File: config.mk
export PLATFORM = asap7
export DESIGN_NAME = spi_pkt_serializer_flat
export DESIGN_NICKNAME = d
export VERILOG_FILES = /design/src/rtl/spi_pkt_pkg.sv /design/src/rtl/spi_pkt_serializer_if.sv /design/src/rtl/spi_pkt_fifo.sv /design/src/rtl/spi_pkt_serializer.sv /design/src/flat_wrapper.sv
export SDC_FILE = /design/constraint.sdc
export NUM_CORES = 1
export LEC_CHECK = 0
export BUFFER_PORTS_ARGS = -buffer_cell BUFx2_ASAP7_75t_R
export CELL_PAD_IN_SITES_DETAIL_PLACEMENT = 1
export CELL_PAD_IN_SITES_GLOBAL_PLACEMENT = 1
export CORE_ASPECT_RATIO = 0.5
export CORE_MARGIN = 1
export CORE_UTILIZATION = 49
export CORNER = TC
export CTS_BUF_LIST = BUFx16f_ASAP7_75t_R
export DETAILED_ROUTE_END_ITERATION = 16
export MAX_ROUTING_LAYER = M5
export PLACE_DENSITY = 0.79
export SLEW_MARGIN = 20
export SYNTH_ARGS = -nofsm -noshare
export SYNTH_HDL_FRONTEND = slang
export SYNTH_SLANG_ARGS = --single-unit
File: constraint.sdc
# times in ps, capacitances in fF
create_clock -name clk_SPI -period 380 [get_ports clk_SPI]
set_input_delay 38 -clock clk_SPI [delete_from_list [all_inputs] [get_ports clk_SPI]]
set_output_delay 38 -clock clk_SPI [all_outputs]
set_load 0.5 [all_outputs]
File: src/rtl/spi_pkt_pkg.sv
// spi_pkt_pkg: shared FSM state type and width helpers for the SPI packet serializer.
package spi_pkt_pkg;
  localparam int STATE_W = 2;
  typedef enum logic [STATE_W-1:0] {IDLE, SETUP, SHIFT, GAP} state_t;
  function automatic int bcnt_w(input int pkt_w);
    return $clog2(pkt_w + 1);
  endfunction
endpackage

File: src/rtl/spi_pkt_serializer_if.sv
// spi_pkt_serializer_if: packet-in / SPI-out bundle; SPI_RX_EN adds miso and rx_data.
interface spi_pkt_serializer_if #(parameter int PKT_W = 64);
  logic pkt_rec;
  logic [PKT_W-1:0] shift_buf;
  logic sclk;
  logic cs_n;
  logic mosi;
  logic [PKT_W-1:0] SPI_out;
  logic pkt_done;
  logic busy;
  logic full;
  logic overflow;
`ifdef SPI_RX_EN
  logic miso;
  logic [PKT_W-1:0] rx_data;
  modport slave (input pkt_rec, shift_buf, miso,
                 output sclk, cs_n, mosi, SPI_out, pkt_done, busy, full, overflow, rx_data);
  modport master (output pkt_rec, shift_buf, miso,
                  input sclk, cs_n, mosi, SPI_out, pkt_done, busy, full, overflow, rx_data);
`else
  modport slave (input pkt_rec, shift_buf,
                 output sclk, cs_n, mosi, SPI_out, pkt_done, busy, full, overflow);
  modport master (output pkt_rec, shift_buf,
                  input sclk, cs_n, mosi, SPI_out, pkt_done, busy, full, overflow);
`endif
endinterface

File: src/rtl/spi_pkt_fifo.sv
// spi_pkt_fifo: DEPTH x PKT_W synchronous FIFO; a push while full is taken if a pop lands in the same cycle.
module spi_pkt_fifo #(
  parameter int PKT_W = 64,
  parameter int DEPTH = 4
) (
  input  logic             clk,
  input  logic             rst,
  input  logic             push,
  input  logic             pop,
  input  logic [PKT_W-1:0] din,
  output logic [PKT_W-1:0] dout,
  output logic             full,
  output logic             empty
);
  localparam int AW = $clog2(DEPTH);
  logic [PKT_W-1:0] mem [DEPTH];
  logic [AW:0] wr, rd;
  logic wr_en;
  assign wr_en = push & (~full | pop);
  assign empty = wr == rd;
  assign full = (wr[AW] != rd[AW]) && (wr[AW-1:0] == rd[AW-1:0]);
  assign dout = mem[rd[AW-1:0]];
  always_ff @(posedge clk or negedge rst)
    if (!rst) begin
      wr <= '0;
      rd <= '0;
    end else begin
      if (wr_en) wr <= wr + 1'b1;
      if (pop) rd <= rd + 1'b1;
    end
  always_ff @(posedge clk)
    if (wr_en) mem[wr[AW-1:0]] <= din;
endmodule

File: src/rtl/spi_pkt_serializer.sv
// spi_pkt_serializer: queues packets on pkt_rec rising edges and sends them MSB-first as an SPI mode-0 master.
// Optional SPI_RX_EN adds miso capture into rx_data. rst is asynchronous, active low.
module spi_pkt_serializer
  import spi_pkt_pkg::*;
#(
  parameter int PKT_W   = 64,
  parameter int DEPTH   = 4,
  parameter int CLK_DIV = 4
) (
  input logic clk_SPI,
  input logic rst,
  spi_pkt_serializer_if.slave bus
);
  localparam int CW = $clog2(CLK_DIV);
  localparam int BW = bcnt_w(PKT_W);
  state_t state;
  logic [CW-1:0] cnt;
  logic [BW-1:0] bcnt;
  logic [PKT_W-1:0] sh, dout, spi_out_q;
  logic pkt_rec_q, push, pop, tick, rise, full, empty;
  logic sclk_q, cs_n_q, mosi_q, done_q, ovf_q;
  assign push = bus.pkt_rec & ~pkt_rec_q;
  assign pop = (state == IDLE) & ~empty;
  assign tick = cnt == CW'(CLK_DIV - 1);
  assign rise = tick & ((state == SETUP) | ((state == SHIFT) & ~sclk_q));
  assign bus.sclk = sclk_q;
  assign bus.cs_n = cs_n_q;
  assign bus.mosi = mosi_q;
  assign bus.SPI_out = spi_out_q;
  assign bus.pkt_done = done_q;
  assign bus.overflow = ovf_q;
  assign bus.full = full;
  assign bus.busy = (state != IDLE) | ~empty;
  spi_pkt_fifo #(.PKT_W(PKT_W), .DEPTH(DEPTH)) u_fifo (
    .clk(clk_SPI), .rst(rst), .push(push), .pop(pop),
    .din(bus.shift_buf), .dout(dout), .full(full), .empty(empty)
  );
`ifdef SPI_RX_EN
  logic [PKT_W-1:0] rx_sh, rx_q;
  assign bus.rx_data = rx_q;
`endif
  always_ff @(posedge clk_SPI or negedge rst)
    if (!rst) begin
      state <= IDLE;
      cnt <= '0;
      bcnt <= '0;
      sh <= '0;
      pkt_rec_q <= 1'b1;
      sclk_q <= 1'b0;
      cs_n_q <= 1'b1;
      mosi_q <= 1'b0;
      spi_out_q <= '0;
      done_q <= 1'b0;
      ovf_q <= 1'b0;
`ifdef SPI_RX_EN
      rx_sh <= '0;
      rx_q <= '0;
`endif
    end else begin
      pkt_rec_q <= bus.pkt_rec;
      done_q <= 1'b0;
      cnt <= tick ? '0 : cnt + 1'b1;
      if (push & full & ~pop) ovf_q <= 1'b1;
      if (rise) bcnt <= bcnt + 1'b1;
`ifdef SPI_RX_EN
      if (rise) rx_sh <= {rx_sh[PKT_W-2:0], bus.miso};
`endif
      case (state)
        IDLE: if (pop) begin
          sh <= dout;
          mosi_q <= dout[PKT_W-1];
          cs_n_q <= 1'b0;
          cnt <= '0;
          bcnt <= '0;
          state <= SETUP;
        end
        SETUP: if (tick) begin
          sclk_q <= 1'b1;
          state <= SHIFT;
        end
        SHIFT: if (tick) begin
          sclk_q <= ~sclk_q;
          // rotating keeps the original packet in sh after PKT_W falls
          if (sclk_q) begin
            sh <= {sh[PKT_W-2:0], sh[PKT_W-1]};
            if (bcnt == BW'(PKT_W)) begin
              state <= GAP;
              cs_n_q <= 1'b1;
              spi_out_q <= {sh[PKT_W-2:0], sh[PKT_W-1]};
              done_q <= 1'b1;
`ifdef SPI_RX_EN
              rx_q <= rx_sh;
`endif
            end else mosi_q <= sh[PKT_W-2];
          end
        end
        GAP: if (tick) state <= IDLE;
      endcase
    end
endmodule

File: src/flat_wrapper.sv
// flat-port wrapper written by rule: the top's interface ports become plain ports
module spi_pkt_serializer_flat import spi_pkt_pkg::*;
#(
  parameter int PKT_W   = 64,
  parameter int DEPTH   = 4,
  parameter int CLK_DIV = 4
)
  (clk_SPI, rst, bus_pkt_rec, bus_shift_buf, bus_sclk, bus_cs_n, bus_mosi, bus_SPI_out, bus_pkt_done, bus_busy, bus_full, bus_overflow);
  spi_pkt_serializer_if #(.PKT_W(PKT_W)) bus_i ();
  input logic clk_SPI;
  input logic rst;
  input wire logic [$bits(bus_i.pkt_rec)-1:0] bus_pkt_rec;
  input wire logic [$bits(bus_i.shift_buf)-1:0] bus_shift_buf;
  output wire logic [$bits(bus_i.sclk)-1:0] bus_sclk;
  output wire logic [$bits(bus_i.cs_n)-1:0] bus_cs_n;
  output wire logic [$bits(bus_i.mosi)-1:0] bus_mosi;
  output wire logic [$bits(bus_i.SPI_out)-1:0] bus_SPI_out;
  output wire logic [$bits(bus_i.pkt_done)-1:0] bus_pkt_done;
  output wire logic [$bits(bus_i.busy)-1:0] bus_busy;
  output wire logic [$bits(bus_i.full)-1:0] bus_full;
  output wire logic [$bits(bus_i.overflow)-1:0] bus_overflow;
  assign bus_i.pkt_rec = bus_pkt_rec;
  assign bus_i.shift_buf = bus_shift_buf;
  assign bus_sclk = bus_i.sclk;
  assign bus_cs_n = bus_i.cs_n;
  assign bus_mosi = bus_i.mosi;
  assign bus_SPI_out = bus_i.SPI_out;
  assign bus_pkt_done = bus_i.pkt_done;
  assign bus_busy = bus_i.busy;
  assign bus_full = bus_i.full;
  assign bus_overflow = bus_i.overflow;
  spi_pkt_serializer #(.PKT_W(PKT_W), .DEPTH(DEPTH), .CLK_DIV(CLK_DIV)) u_core (.clk_SPI(clk_SPI), .rst(rst), .bus(bus_i));
endmodule
# After elaboration in Yosys (flattened, before gate mapping)
# Memory sizes are Yosys's and may differ from the RTL's.
# Index checks and enable logic that the tools add are counted.
# word_totals
ff_bits	151
mem_bits_rw	256
inputBits	67
out_inout_bits	71
wordCells	95
mem_count	1
# classes
add_sub_neg	4
n_eq_ne	15
mux	36
bitwise	15
n_reduce_logical	11
# mem_list
name	words	word_bits	read_ports	rd_clocked_by_memory_dff	wr	line	rtl
u_core.u_fifo.mem	4	64	1	0	1	spi_pkt_fifo.sv:16	logic [PKT_W-1:0] mem [DEPTH];
# op_table
cell	count
2-to-1 mux 64 bit	3
case mux 64 bit (2 select lines)	1
2-to-1 mux 7 bit	3
2-to-1 mux 2 bit	9
2-to-1 mux 1 bit	16
!= test 2 x 1 -> 1 bit, second input constant	5
AND reduction 5 bit	2
case mux 2 bit (4 select lines)	1
AND reduction 4 bit	2
adder 7 x 1 -> 7 bit, second input constant	1
bitwise AND 1 bit	7
equality test 7 bit, second input constant	1
adder 3 x 1 -> 3 bit, second input constant	2
equality test 2 bit, second input constant	3
case mux 1 bit (2 select lines)	3
AND reduction 6 bit	1
nonzero test 2 bit	3
NOT 1 bit	5
!= test 2 bit, second input constant	2
equality test 3 bit	1
bitwise OR 1 bit	3
AND reduction 3 bit	1
adder 2 x 1 -> 2 bit, second input constant	1
equality test 2 x 1 -> 1 bit, second input constant	1
other kinds (4)	4

# Logic depth before layout (Yosys ltp)
# Gate-level depths: netlist of the first run.
# logic_depth
ltp_word	7
ltp_mapped	9
ltp_nobuf	5

# Cells and area by module
# A second synthesis of the first run with hierarchy kept.
# unflattened
hier_cells	2159
area_unflattened_um2	284.091
# by_module_without_submodules
module	n_inst	cells_per_inst	area_each_um2	seq_area_each_um2
spi_pkt_fifo	1	1511	181.798	76.924
spi_pkt_serializer	1	648	102.293	54.967

# Least setup slack after synthesis of the first run
# Ideal clock, no wire load.
# synth_timing
kind	flip-flop to flip-flop
startpoint	reg u_core.u_fifo.wr[1]
endpoint	mem u_core.u_fifo.mem[0][57]
setup_ps	17.2
t_arrival_ps	285.3
required_ps	362.8
setup_slack_ps	77.5
stages_incl_launch_ff	8
n_path_buf	2
period_less_slack_ps	302.5
path_cell_list	DFFASRHQNx1 -> XOR2x2 -> OR4x2 -> AND5x2 -> BUFx6f -> BUFx4f -> NOR2x1 -> AO21x2
# synth_between
elab_chain_len	7
elab_cells_between_ends	10
cone_classes	eq/ne: 2; mux: 2; bitwise: 5; reduce/logical: 1
# synth_rtl
item	line	rtl
start, declared	spi_pkt_fifo.sv:17	logic [AW:0] wr, rd;
start signal, assigned	spi_pkt_fifo.sv:28	if (wr_en) wr <= wr + 1'b1;
equality test 3 bit or equality test 2 bit (tied branches)	spi_pkt_fifo.sv:20, spi_pkt_fifo.sv:21	
NOT 1 bit or logical AND 1 bit (tied branches)	spi_pkt_serializer.sv:23, spi_pkt_fifo.sv:21	
bitwise AND 1 bit or NOT 1 bit (tied branches)	spi_pkt_serializer.sv:23, spi_pkt_fifo.sv:19	
bitwise OR 1 bit	spi_pkt_fifo.sv:19	assign wr_en = push & (~full | pop);
bitwise AND 1 bit	spi_pkt_fifo.sv:19	
2-to-1 mux 1 bit	spi_pkt_fifo.sv:32	if (wr_en) mem[wr[AW-1:0]] <= din;
2-to-1 mux 1 bit (implied by the code)	spi_pkt_fifo.sv:32	
end, declared	spi_pkt_fifo.sv:16	
# Parallel ways exist; a longest one is shown, timed or not.

# Worst setup path in the final report of the first run
# layout_timing
startpoint	reg u_core.u_fifo.wr[0]
endpoint	mem u_core.u_fifo.mem[2][34]
# The elaborated chain is that of the path after synthesis.

==> impl_metrics.py, run 1 <==
metrics = {
    "detailed_routing": {
        "final_antenna_net_count": 0,
        "via_per_inst": 7.09,
        "wirelength_um": 5190,
        "via_count": 17500,
        "wl_per_cell_um": 2.10,
        "first_pass_iters": 4,
        "dr.first_iter.drc_count": 399,
        "drc": 0,
    },
    "clock_network": {
        "cts_buffers": 21,
        "clock-root-buffer": "BUFx16f",
        "clockBufferDepth": 3,
        "clk_latency_ps": 81,
        "clk_pin_slew_ps": 21,
        "htree_num_levels": 1,
        "cts_tree": "done",
        "cts_sinks": 407,
    },
    "setup_path": {
        "required_ps": 440,
        "path_max_fanout": 60,
        "reg2reg_slack_ps": 16,
        "r2r_cells": 7,
        "start_kind": "flop",
        "crit_family": "simple AND/OR/NAND/NOR gates",
        "worstPathArrival_ps": 423,
        "cpPeakStageDelay_ps": 61,
        "r2r_end": "u_core.u_fifo.mem[2][34]",
        "slowest_stage": "DFFASRHQNx1",
        "path_buf_inv": 2,
        "end_kind": "flop",
        "path_depth": 7,
        "crit_chain": "BUFx3 -> XNOR2x2 -> AND4x1 -> OR4x1 -> BUFx24 -> NAND2x1 -> OA21x2",
        "reg2reg_from": "u_core.u_fifo.wr[0]",
        "crit_type": "flop to flop",
    },
    "sta": {
        "finalHoldViolations": 0,
        "fmax_mhz": 2750,
        "fin_setup_tns_ps": 0,
        "slew_headroom_pct": 42.9,
        "min_period_ps": 364,
        "finalCritPeriodShare_pct": 95.7,
        "setup_violations": 0,
        "hold_slack_ps": 5.97,
        "report.final.slew_viol_count": 0,
        "rsz0062_at_grt": "false",
        "skew_ps": 13.2,
        "tightestPinTransition_ps": 183,
    },
    "yosys": {
        "syn-mean-instance-area_sq_um": 0.139,
        "ys_warn_count": 1,
        "syn_inst": 1993,
        "synth.distinct_cells": 30,
        "ys_ff_latch": 407,
        "ys.flop_type": "DFFHQNx1",
        "synth-seq-area-share_pct": 47.7,
        "netlist_area_sq_um": 276,
        "async_reset_ff_share_pct": 37.1,
    },
    "power_and_ir_drop": {
        "p_switching_uw": 1220,
        "swShare_pct": 28.6,
        "p_leak_uw": 0.259,
        "seq_power_share_pct": 51.8,
        "comb_power_share_pct": 28.6,
        "internal_power_uw": 3040,
        "vdd_drop_max_uv": 5330,
        "powerDensity_mw_per_mm2": 13900,
        "p_clk_share_pct": 19.6,
    },
    "finish": {
        "fillers": 3811,
        "syn_to_final_growth_pct": 10.5,
        "antenna_cells": 0,
        "fin_nets": 2372,
        "drive_above_1_share_pct": 32.9,
    },
    "grt": {
        "grt_pass1_vias": 16900,
        "overflow": 0,
        "grt_max_degree": 96,
        "track_usage_pct": 12.3,
        "grt_pass1_wl_um": 8380,
    },
    "run_status": {
        "status": "completed",
    },
    "floorplanning": {
        "dieArea_sq_um": 668,
        "start_util_pct": 50.0,
        "dieHeight_um": 18.8,
        "core_sq_um": 552,
        "rows": 61,
        "chipWidth_um": 35.6,
        "ioPinCount": 138,
    },
    "place": {
        "port_buffers": 137,
        "dp_hpwl_um": 3440,
        "gp_congestion": 0.575,
    },
    "job": {
        "max_cap_viol_count": 0,
    },
    "worst_hold_path": {
        "min_to": "u_core.u_fifo.mem[3][9]",
        "min_path_type": "input port to flop",
        "min-delay-start": "bus_shift_buf[9]",
        "holdPathStages": 3,
    },
}
-- synth_stat cells, drive strengths merged (2+ instances only) --
cell type / count / area [sq um]
DFFHQN: 256 / 74.6
AND3: 6 / 0.525
AO21: 198 / 19.5
NAND2: 326 / 28.5
AND2: 8 / 0.700
OR4: 5 / 0.525
AOI21: 126 / 14.7
OR2: 4 / 0.350
BUF: 145 / 13.5
AND4: 2 / 0.204
OR3: 70 / 6.12
INV: 206 / 9.01
DFFASRHQN: 151 / 57.2
XNOR2: 6 / 0.962
AND5: 4 / 0.991
XOR2: 7 / 1.12
NOR2: 195 / 17.1
OAI21: 8 / 0.933
OA21: 135 / 13.8
OA211: 132 / 15.4
-- worst max path at each step --
| stage | from | endpoint | slack [ps] |
|---|---|---|---|
| final | u_core.u_fifo.wr[0] | u_core.u_fifo.mem[2][34] | 16 |
| after CTS | u_core.u_fifo.rd[1] | u_core.u_fifo.mem[1][51] | 30 |
| after detailed placement | u_core.u_fifo.rd[1] | u_core.u_fifo.mem[1][60] | 35 |
| after global routing | u_core.u_fifo.wr[0] | u_core.u_fifo.mem[2][32] | 3 |
| after global placement | u_core.u_fifo.wr[2] | u_core.u_fifo.mem[1][61] | 42 |
| after floorplan | u_core.u_fifo.wr[1] | u_core.u_fifo.mem[0][57] | 77 |
-- worst min-delay path, stage by stage --
cell and delay (ps):
BUFx2 15, BUFx2 22, AO21x1 22
-- power by group through the flow --
stage / Combinational, uW / Sequential [uW] / Clock [uW]
3_3_place_gp: 1180 / 2240 / 0
5_1_grt: 1280 / 2230 / 878
4_1_cts: 1220 / 2210 / 844
6_report: 1210 / 2200 / 834
2_1_floorplan: 1110 / 2220 / 0
3_5_place_dp: 1200 / 2250 / 0
-- cell usage in the layout, fill, tap and decap left out, types with 3 or more instances in the layout --
| master | n |
|---|---|
| AND2x2 | 8 |
| AND3x1 | 6 |
| AND5x2 | 3 |
| AO21x1 | 46 |
| AO21x2 | 152 |
| AOI21x1 | 126 |
| BUFx10 | 3 |
| BUFx16f | 21 |
| BUFx2 | 223 |
| BUFx3 | 35 |
| BUFx6f | 20 |
| DFFASRHQNx1 | 151 |
| DFFHQNx1 | 256 |
| INVx1 | 212 |
| INVx2 | 5 |
| INVx3 | 3 |
| NAND2x1 | 326 |
| NOR2x1 | 195 |
| OA211x2 | 132 |
| OA21x2 | 135 |
| OAI21x1 | 8 |
| OR2x2 | 4 |
| OR3x1 | 70 |
| OR4x1 | 4 |
| TIEHIx1 | 151 |
| XNOR2x2 | 6 |
| XOR2x2 | 7 |
-- timing repair --
action                                 4_1_cts  5_1_grt
endpoints found under the hold margin      303        1
resized for setup                            0        0
setup buffers                                0        0
hold buffers                                86        1
-- state kept, by name, indices dropped and copies added, names as in the netlist --
| name | count |
|---|---|
| u_core.bus.SPI_out | 64 |
| u_core.u_fifo.wr | 3 |
| u_core.bcnt | 7 |
| u_core.bus.mosi | 1 |
| u_core.u_fifo.mem | 256 |
| u_core.bus.cs_n | 1 |
| u_core.sh | 64 |
| u_core.bus.overflow | 1 |
| u_core.u_fifo.rd | 3 |
| u_core.cnt | 2 |
| u_core.bus.pkt_done | 1 |
| u_core.bus.sclk | 1 |
| u_core.state | 2 |
| u_core.pkt_rec_q | 1 |
-- layer usage --
layer  share of wire (%)  vias up  GRT usage (%)  routed length [um]
M7                     0        -              -                   0
M6                     0        0              -                   0
M5                   3.4        0           1.83                 176
M4                   4.9      157           1.42                 254
M3                    50      542           20.2                2610
M2                    41     9874           22.2                2150
M1                     -     6950              -                   -
-- logic make-up (layout without fill, tap and decap cells) --
kind of cell / after synthesis / after routing / synth area share (%)
buffers and inverters: 351 / 527 / 8.16
AO/OA/AOI/OAI: 600 / 600 / 23.4
XOR/XNOR: 13 / 13 / 0.755
flip-flops: 407 / 407 / 47.7
AND/OR/NAND/NOR: 621 / 621 / 20.0
other: 1 / 151 / 0.0158
-- stage by stage --
| stage | cells | setup WS (ps) | power [uW] | util [%] | instance area, sq um |
|---|---|---|---|---|---|
| finish | 2472 | 16.2 | 4250 | 55.3 | 305 |
| global route | 2472 | 3.31 | 4390 | 55.3 | 305 |
| CTS | 2471 | 30.4 | 4270 | 55.3 | 305 |
| detailed placement | 2348 | 35.4 | 3440 | 52.7 | 291 |
| global placement | 2348 | 42.3 | 3420 | 52.7 | 291 |
| floorplan | 2143 | 77.5 | 3330 | - | 283 |
-- final cells by class --
type	instances	area [sq um]	area share (%)
inverters	206	9.03	2.96
clock inverters	16	1.01	0.329
well taps	153	4.46	1.46
flip-flops and latches	407	132	43.2
tie cells	151	6.60	2.16
clock buffers	21	6.74	2.21
repair buffers	284	23.8	7.80
multi-input cells	1234	122	39.9
(Power assumes the default switching activity.)
==> inputs of run 2 (changes only) <==
- clock period: 380 -> 360 ps (I/O delays scaled with it)
==> impl_metrics.py, run 2 (same netlist as run 1, synthesis figures left out) <==
metrics = {
    "power_and_ir_drop": {
        "p_switching_uw": 1290,
        "p_clk_share_pct": 20.2,
        "vdd_drop_max_uv": 5090,
        "p_leak_uw": 0.262,
        "internal_power_uw": 3220,
        "powerDensity_mw_per_mm2": 14700,
        "seq_power_share_pct": 51.5,
        "swShare_pct": 28.7,
        "finalPower_uw": 4510,
        "comb_power_share_pct": 28.3,
    },
    "floorplanning": {
        "dieArea_sq_um": 668,
        "dieHeight_um": 18.8,
        "start_util_pct": 50.0,
        "ioPinCount": 138,
        "chipWidth_um": 35.6,
        "core_sq_um": 552,
        "rows": 61,
    },
    "grt": {
        "grt_max_degree": 86,
        "grt_pass1_vias": 17100,
        "overflow": 0,
        "grt_pass1_wl_um": 8380,
        "track_usage_pct": 12.3,
    },
    "finish": {
        "layout_commonest_cell": "NAND2x1",
        "final_cell_mix": "326 x NAND2x1, 256 x DFFHQNx1, 226 x BUFx2",
        "final_core_util_pct": 55.6,
        "antenna_cells": 0,
        "final_cell_area_sq_um": 307,
        "syn_to_final_growth_pct": 11.2,
        "largest_reg_flops": 256,
        "drive_above_1_share_pct": 33.4,
        "fin_nets": 2386,
    },
    "detailed_routing": {
        "wl_m4_um": 241,
        "dr.first_iter.drc_count": 404,
        "first_pass_iters": 4,
        "wl_m3_um": 2650,
        "via_count": 17600,
        "wirelength_um": 5220,
        "drc": 0,
        "via_per_inst": 7.08,
        "final_antenna_net_count": 0,
        "wl_m2_um": 2150,
        "wl_per_cell_um": 2.10,
    },
    "clock_network": {
        "clk_pin_slew_ps": 24,
        "clk_latency_ps": 77,
        "cts_tree": "done",
        "post-cts-setup-buffers": 0,
        "clock-root-buffer": "BUFx16f",
        "htree_num_levels": 1,
        "clockBufferDepth": 3,
        "cts_buffers": 21,
        "cts_sinks": 407,
    },
    "sta": {
        "min_period_ps": 372,
        "finalCritPeriodShare_pct": 103,
        "rsz0062_at_grt": "false",
        "finalHoldViolations": 0,
        "slew_headroom_pct": 37.1,
        "fmax_mhz": 2690,
        "setup_violations": 9,
        "report.final.slew_viol_count": 0,
        "tightestPinTransition_ps": 201,
        "fin_ws_ps": -12.1,
        "skew_ps": 7.11,
    },
    "setup_path": {
        "start_kind": "flop",
        "slowest_stage": "DFFASRHQNx1",
        "crit_type": "flop to flop",
        "cp_common_cell": "AOI21x1",
        "crit_chain": "BUFx10 -> BUFx12f -> OA211x2 -> OR3x1 -> AOI21x1 -> AOI21x1",
        "end_kind": "flop",
        "path_max_fanout": 85,
        "path_buf_inv": 2,
        "worstPathArrival_ps": 439,
        "cpPeakStageDelay_ps": 76,
        "required_ps": 426,
        "crit_family": "compound AO/OA/AOI/OAI gates",
    },
    "place": {
        "dp_hpwl_um": 3490,
        "port_buffers": 137,
        "postPlaceCellArea_sq_um": 292,
        "gp_congestion": 0.558,
        "dp_slack_ps": 18.1,
    },
    "worst_hold_path": {
        "min_path_type": "input port to flop",
    },
    "run_status": {
        "violations": "negative setup slack",
        "status": "finished with violations",
    },
    "job": {
        "max_cap_viol_count": 0,
    },
}
## run 2: cell type report
cell class / count / area [sq um]
timing repair buffer: 298 / 25.0
tie: 151 / 6.60
clock buffer: 22 / 7.06
sequential: 407 / 132
multi-input combinational: 1234 / 122
tap: 153 / 4.46
inverter: 206 / 9.03
fill: 3794 / 245
clock inverter: 15 / 1.24
## run 2: routing by layer
layer / up-vias / part of all wire (%) / track usage [%]
M4: 151 / 4.6 / 1.31
M2: 9958 / 41 / 22.0
M5: 0 / 3.6 / 1.96
M7: - / 0 / -
M1: 6978 / - / -
M3: 506 / 51 / 20.5
M6: 0 / 0 / -
## run 2: what timing repair did
action / CTS / global route
hold endpoints to repair: 300 / 0
setup endpoints to repair: 0 / 16
resized for setup: 0 / 2
hold buffers: 90 / 0
## run 2: metrics by stage
stage / setup TNS, ps / std cells / hold WS [ps]
4_1_cts: 0 / 2486 / 0.0409
6_report: -83.7 / 2486 / 1.73
2_1_floorplan: 0 / 2143 / 9.33
3_5_place_dp: 0 / 2359 / 50.1
5_1_grt: 0 / 2486 / 0.261
3_3_place_gp: 0 / 2359 / 49.4
## run 2: final timing paths
path / from / cells after the start / slack [ps] / end
max: u_core.u_fifo.rd[0] / 6 / -12 / u_core.sh[40]
min: bus_shift_buf[26] / 3 / 2 / u_core.u_fifo.mem[1][26]
max reg2reg: u_core.u_fifo.rd[0] / 6 / -12 / u_core.sh[40]
min reg2reg: u_core.bus.overflow / 1 / 63 / u_core.bus.overflow
max in group asynchronous: rst / 3 / 266 / u_core.bus.SPI_out[37]
min in group asynchronous: rst / 2 / 5 / u_core.bus.SPI_out[62]
## run 2: worst reg2reg max path: cells and delay by family, from the launching register on
family	cells	stage delay (ps)
buffers and inverters	2	107
AO/OA/AOI/OAI	3	150
AND/OR/NAND/NOR	1	32
flip-flops	1	76
## run 2: power by group through the flow
stage | clock, uW | sequential (uW) | combinational, uW
global placement | 0 | 2370 | 1240
floorplan | 0 | 2340 | 1170
finish | 910 | 2320 | 1280
detailed placement | 0 | 2370 | 1260
CTS | 918 | 2330 | 1280
global route | 956 | 2350 | 1350
==> inputs of run 3 (changes only) <==
--- a/config.mk
+++ b/config.mk
@@ -7,2 +7,3 @@
 export LEC_CHECK = 0
+export ABC_AREA = 1
 export BUFFER_PORTS_ARGS = -buffer_cell BUFx2_ASAP7_75t_R
@@ -12,3 +13,3 @@
 export CORE_MARGIN = 1
-export CORE_UTILIZATION = 49
+export CORE_UTILIZATION = 50
 export CORNER = TC
@@ -17,3 +18,3 @@
 export MAX_ROUTING_LAYER = M5
-export PLACE_DENSITY = 0.79
+export PLACE_DENSITY = 0.8
 export SLEW_MARGIN = 20
==> constraint.sdc (replaced) <==
# times in ps, capacitances in fF
create_clock -name clk_SPI -period 360 [get_ports clk_SPI]
set_input_delay 18 -clock clk_SPI [delete_from_list [all_inputs] [get_ports clk_SPI]]
set_output_delay 18 -clock clk_SPI [all_outputs]
set_load 0.5 [all_outputs]
==> impl_metrics.py, run 3 <==
metrics = {
    "finish": {
        "largest_reg_flops": 256,
        "fin_nets": 2602,
        "antenna_cells": 0,
        "syn_to_final_growth_pct": 8.75,
        "final_core_util_pct": 55.0,
        "layout_commonest_cell": "AO21x1",
        "final_cell_mix": "390 x AO21x1, 325 x NAND2x1, 272 x BUFx2",
        "multi_input_area_sq_um": 161,
        "register_area_sq_um": 132,
        "drive_above_1_share_pct": 20.4,
        "fillers": 4198,
        "final_cells": 2715,
    },
    "sta": {
        "tightestPinTransition_ps": 252,
        "slew_headroom_pct": 21.1,
        "min_period_ps": 348,
        "skew_ps": 8.61,
        "report.final.slew_viol_count": 0,
        "setup_violations": 0,
        "fmax_mhz": 2880,
        "finalHoldViolations": 0,
        "finalCritPeriodShare_pct": 96.6,
    },
    "yosys": {
        "syn_inst": 2260,
        "synth.distinct_cells": 29,
        "ys.flop_type": "DFFHQNx1",
        "yosys.area.top_type": "DFFHQNx1",
        "yosysTopAreaCellShare_pct": 23.1,
        "netlist_area_sq_um": 324,
        "synth-seq-area-share_pct": 40.8,
        "ys_ff_latch": 407,
        "synth_most_common_cell": "AO21x1",
        "synth.cells.most_frequent": "390 x AO21x1, 325 x NAND2x1, 256 x DFFHQNx1",
        "syn-mean-instance-area_sq_um": 0.143,
        "synth_area_leaders": "DFFHQNx1 23%, DFFASRHQNx1 18%, NAND3x1 12%, AO21x1 11%, NAND2x1 8.8%",
        "async_reset_ff_share_pct": 37.1,
        "ys_warn_count": 1,
    },
    "detailed_routing": {
        "wirelength_um": 6300,
        "first_pass_iters": 4,
        "via_per_inst": 7.52,
        "dr.first_iter.drc_count": 441,
        "drc": 0,
        "final_antenna_net_count": 0,
        "wl_per_cell_um": 2.32,
        "via_count": 20400,
    },
    "worst_hold_path": {
        "holdPathStages": 5,
        "min_path_type": "input port to flop",
        "min-delay-start": "bus_shift_buf[55]",
        "min_to": "u_core.u_fifo.mem[1][55]",
    },
    "place": {
        "dp_hpwl_um": 4010,
        "port_buffers": 137,
        "place_inst": 2537,
        "gp_congestion": 0.577,
    },
    "setup_path": {
        "start_kind": "flop",
        "end_kind": "flop",
        "reg2reg_from": "u_core.u_fifo.rd[0]",
        "worstPathArrival_ps": 410,
        "required_ps": 422,
        "crit_chain": "XNOR2x1 -> NAND2x2 -> NOR2x2 -> AOI21x1 -> BUFx10 -> BUFx6f -> NAND3x1 -> NAND2x1",
        "reg2reg_slack_ps": 12,
        "r2r_cells": 8,
        "r2r_end": "u_core.u_fifo.mem[2][62]",
        "cpPeakStageDelay_ps": 81,
        "slowest_stage": "DFFASRHQNx1",
        "crit_type": "flop to flop",
        "path_max_fanout": 33,
    },
    "floorplanning": {
        "chipWidth_um": 38.0,
        "dieArea_sq_um": 759,
        "rows": 66,
        "core_sq_um": 640,
        "ioPinCount": 138,
        "start_util_pct": 50.6,
        "dieHeight_um": 20.0,
    },
    "grt": {
        "grt_pass1_wl_um": 10100,
        "overflow": 0,
        "grt_pass1_vias": 19600,
        "track_usage_pct": 12.9,
        "grt_max_degree": 75,
    },
    "clock_network": {
        "clk_latency_ps": 78,
        "clockBufferDepth": 3,
        "clk_pin_slew_ps": 24,
        "clock-root-buffer": "BUFx16f",
        "cts_sinks": 407,
        "cts_buffers": 21,
        "htree_num_levels": 1,
        "cts_tree": "done",
    },
    "job": {
        "max_cap_viol_count": 0,
    },
    "power_and_ir_drop": {
        "vdd_drop_max_uv": 9010,
        "powerDensity_mw_per_mm2": 14500,
        "p_leak_uw": 0.291,
    },
    "run_status": {
        "status": "completed",
    },
}
run 3: logic make-up (layout without fill, tap and decap cells):
kind of cell	count (synthesis)	in the layout	share of synthesized area, %
AND/OR/NAND/NOR	768	768	27.9
flip-flops	407	407	40.8
other	1	151	0.0135
AO/OA/AOI/OAI	664	664	21.3
buffers and inverters	411	550	9.54
XOR/XNOR	9	9	0.455
run 3: worst max-delay path: cells and delay by family, from the launching register on:
family                 cells  cell delay (ps)
flip-flops                 1               81
buffers and inverters      2               88
AND/OR/NAND/NOR            4               72
AO/OA/AOI/OAI              1               33
XOR/XNOR                   1               37
run 3: final cells by class:
| cell class | count | share of cell area (%) |
|---|---|---|
| Sequential cell | 407 | 37.5 |
| Tap cell | 166 | 1.38 |
| Clock buffer | 23 | 2.10 |
| Timing Repair Buffer | 358 | 9.19 |
| Inverter | 155 | 1.95 |
| Tie cell | 151 | 1.88 |
| Multi-Input combinational cell | 1441 | 45.7 |
| Clock inverter | 14 | 0.340 |
run 3: timing repair:
action                     4_1_cts  5_1_grt
hold buffers                   136        0
setup buffers                    0        2
cloned                           0        1
gates resized for setup          2        7
setup endpoints to repair       39       41
pin swaps                        0        5
hold endpoints to repair       295        0
run 3: metrics by stage:
stage / setup TNS (ps) / hold WS, ps / setup slack, ps / area (sq um) / power [uW]
floorplan: 0 / -8.67 / 68.8 / 330 / 4070
global placement: -3.73 / 24.4 / -3.73 / 332 / 4160
detailed placement: -51.7 / 24.5 / -5.32 / 332 / 4200
CTS: 0 / 1.04 / 4.60 / 350 / 5130
global route: -4.73 / 5.91 / -1.43 / 352 / 5290
finish: 0 / 8.25 / 12.3 / 352 / 5120
run 3: how the worst max path moves through the flow:
stage	from	endpoint	cells after the start
after CTS	u_core.u_fifo.rd[0]	u_core.sh[34]	7
after global routing	u_core.u_fifo.rd[0]	u_core.u_fifo.mem[2][0]	8
after global placement	u_core.u_fifo.rd[0]	u_core.bus.mosi	8
after floorplan	u_core.state[0]	u_core.sh[0]	8
final	u_core.u_fifo.rd[0]	u_core.u_fifo.mem[2][62]	8
after detailed placement	u_core.u_fifo.rd[0]	u_core.sh[34]	7
run 3: routing by layer:
metal  vias to the layer above  wire [um]  global-route usage (%)
M1                        7820          -                       -
M2                       11700       2670                    24.9
M3                         741       3100                    20.4
M4                         156        353                    1.38
M5                           0        182                    1.63
M6                           0          0                       -
M7                           -          0                       -
run 3: where the power goes:
group	total [uW]	leakage [uW]	switching, uW	internal [uW]
Clock	939	0.0128	483	456
Combinational	1880	0.193	1160	726
Sequential	2300	0.0849	279	2020
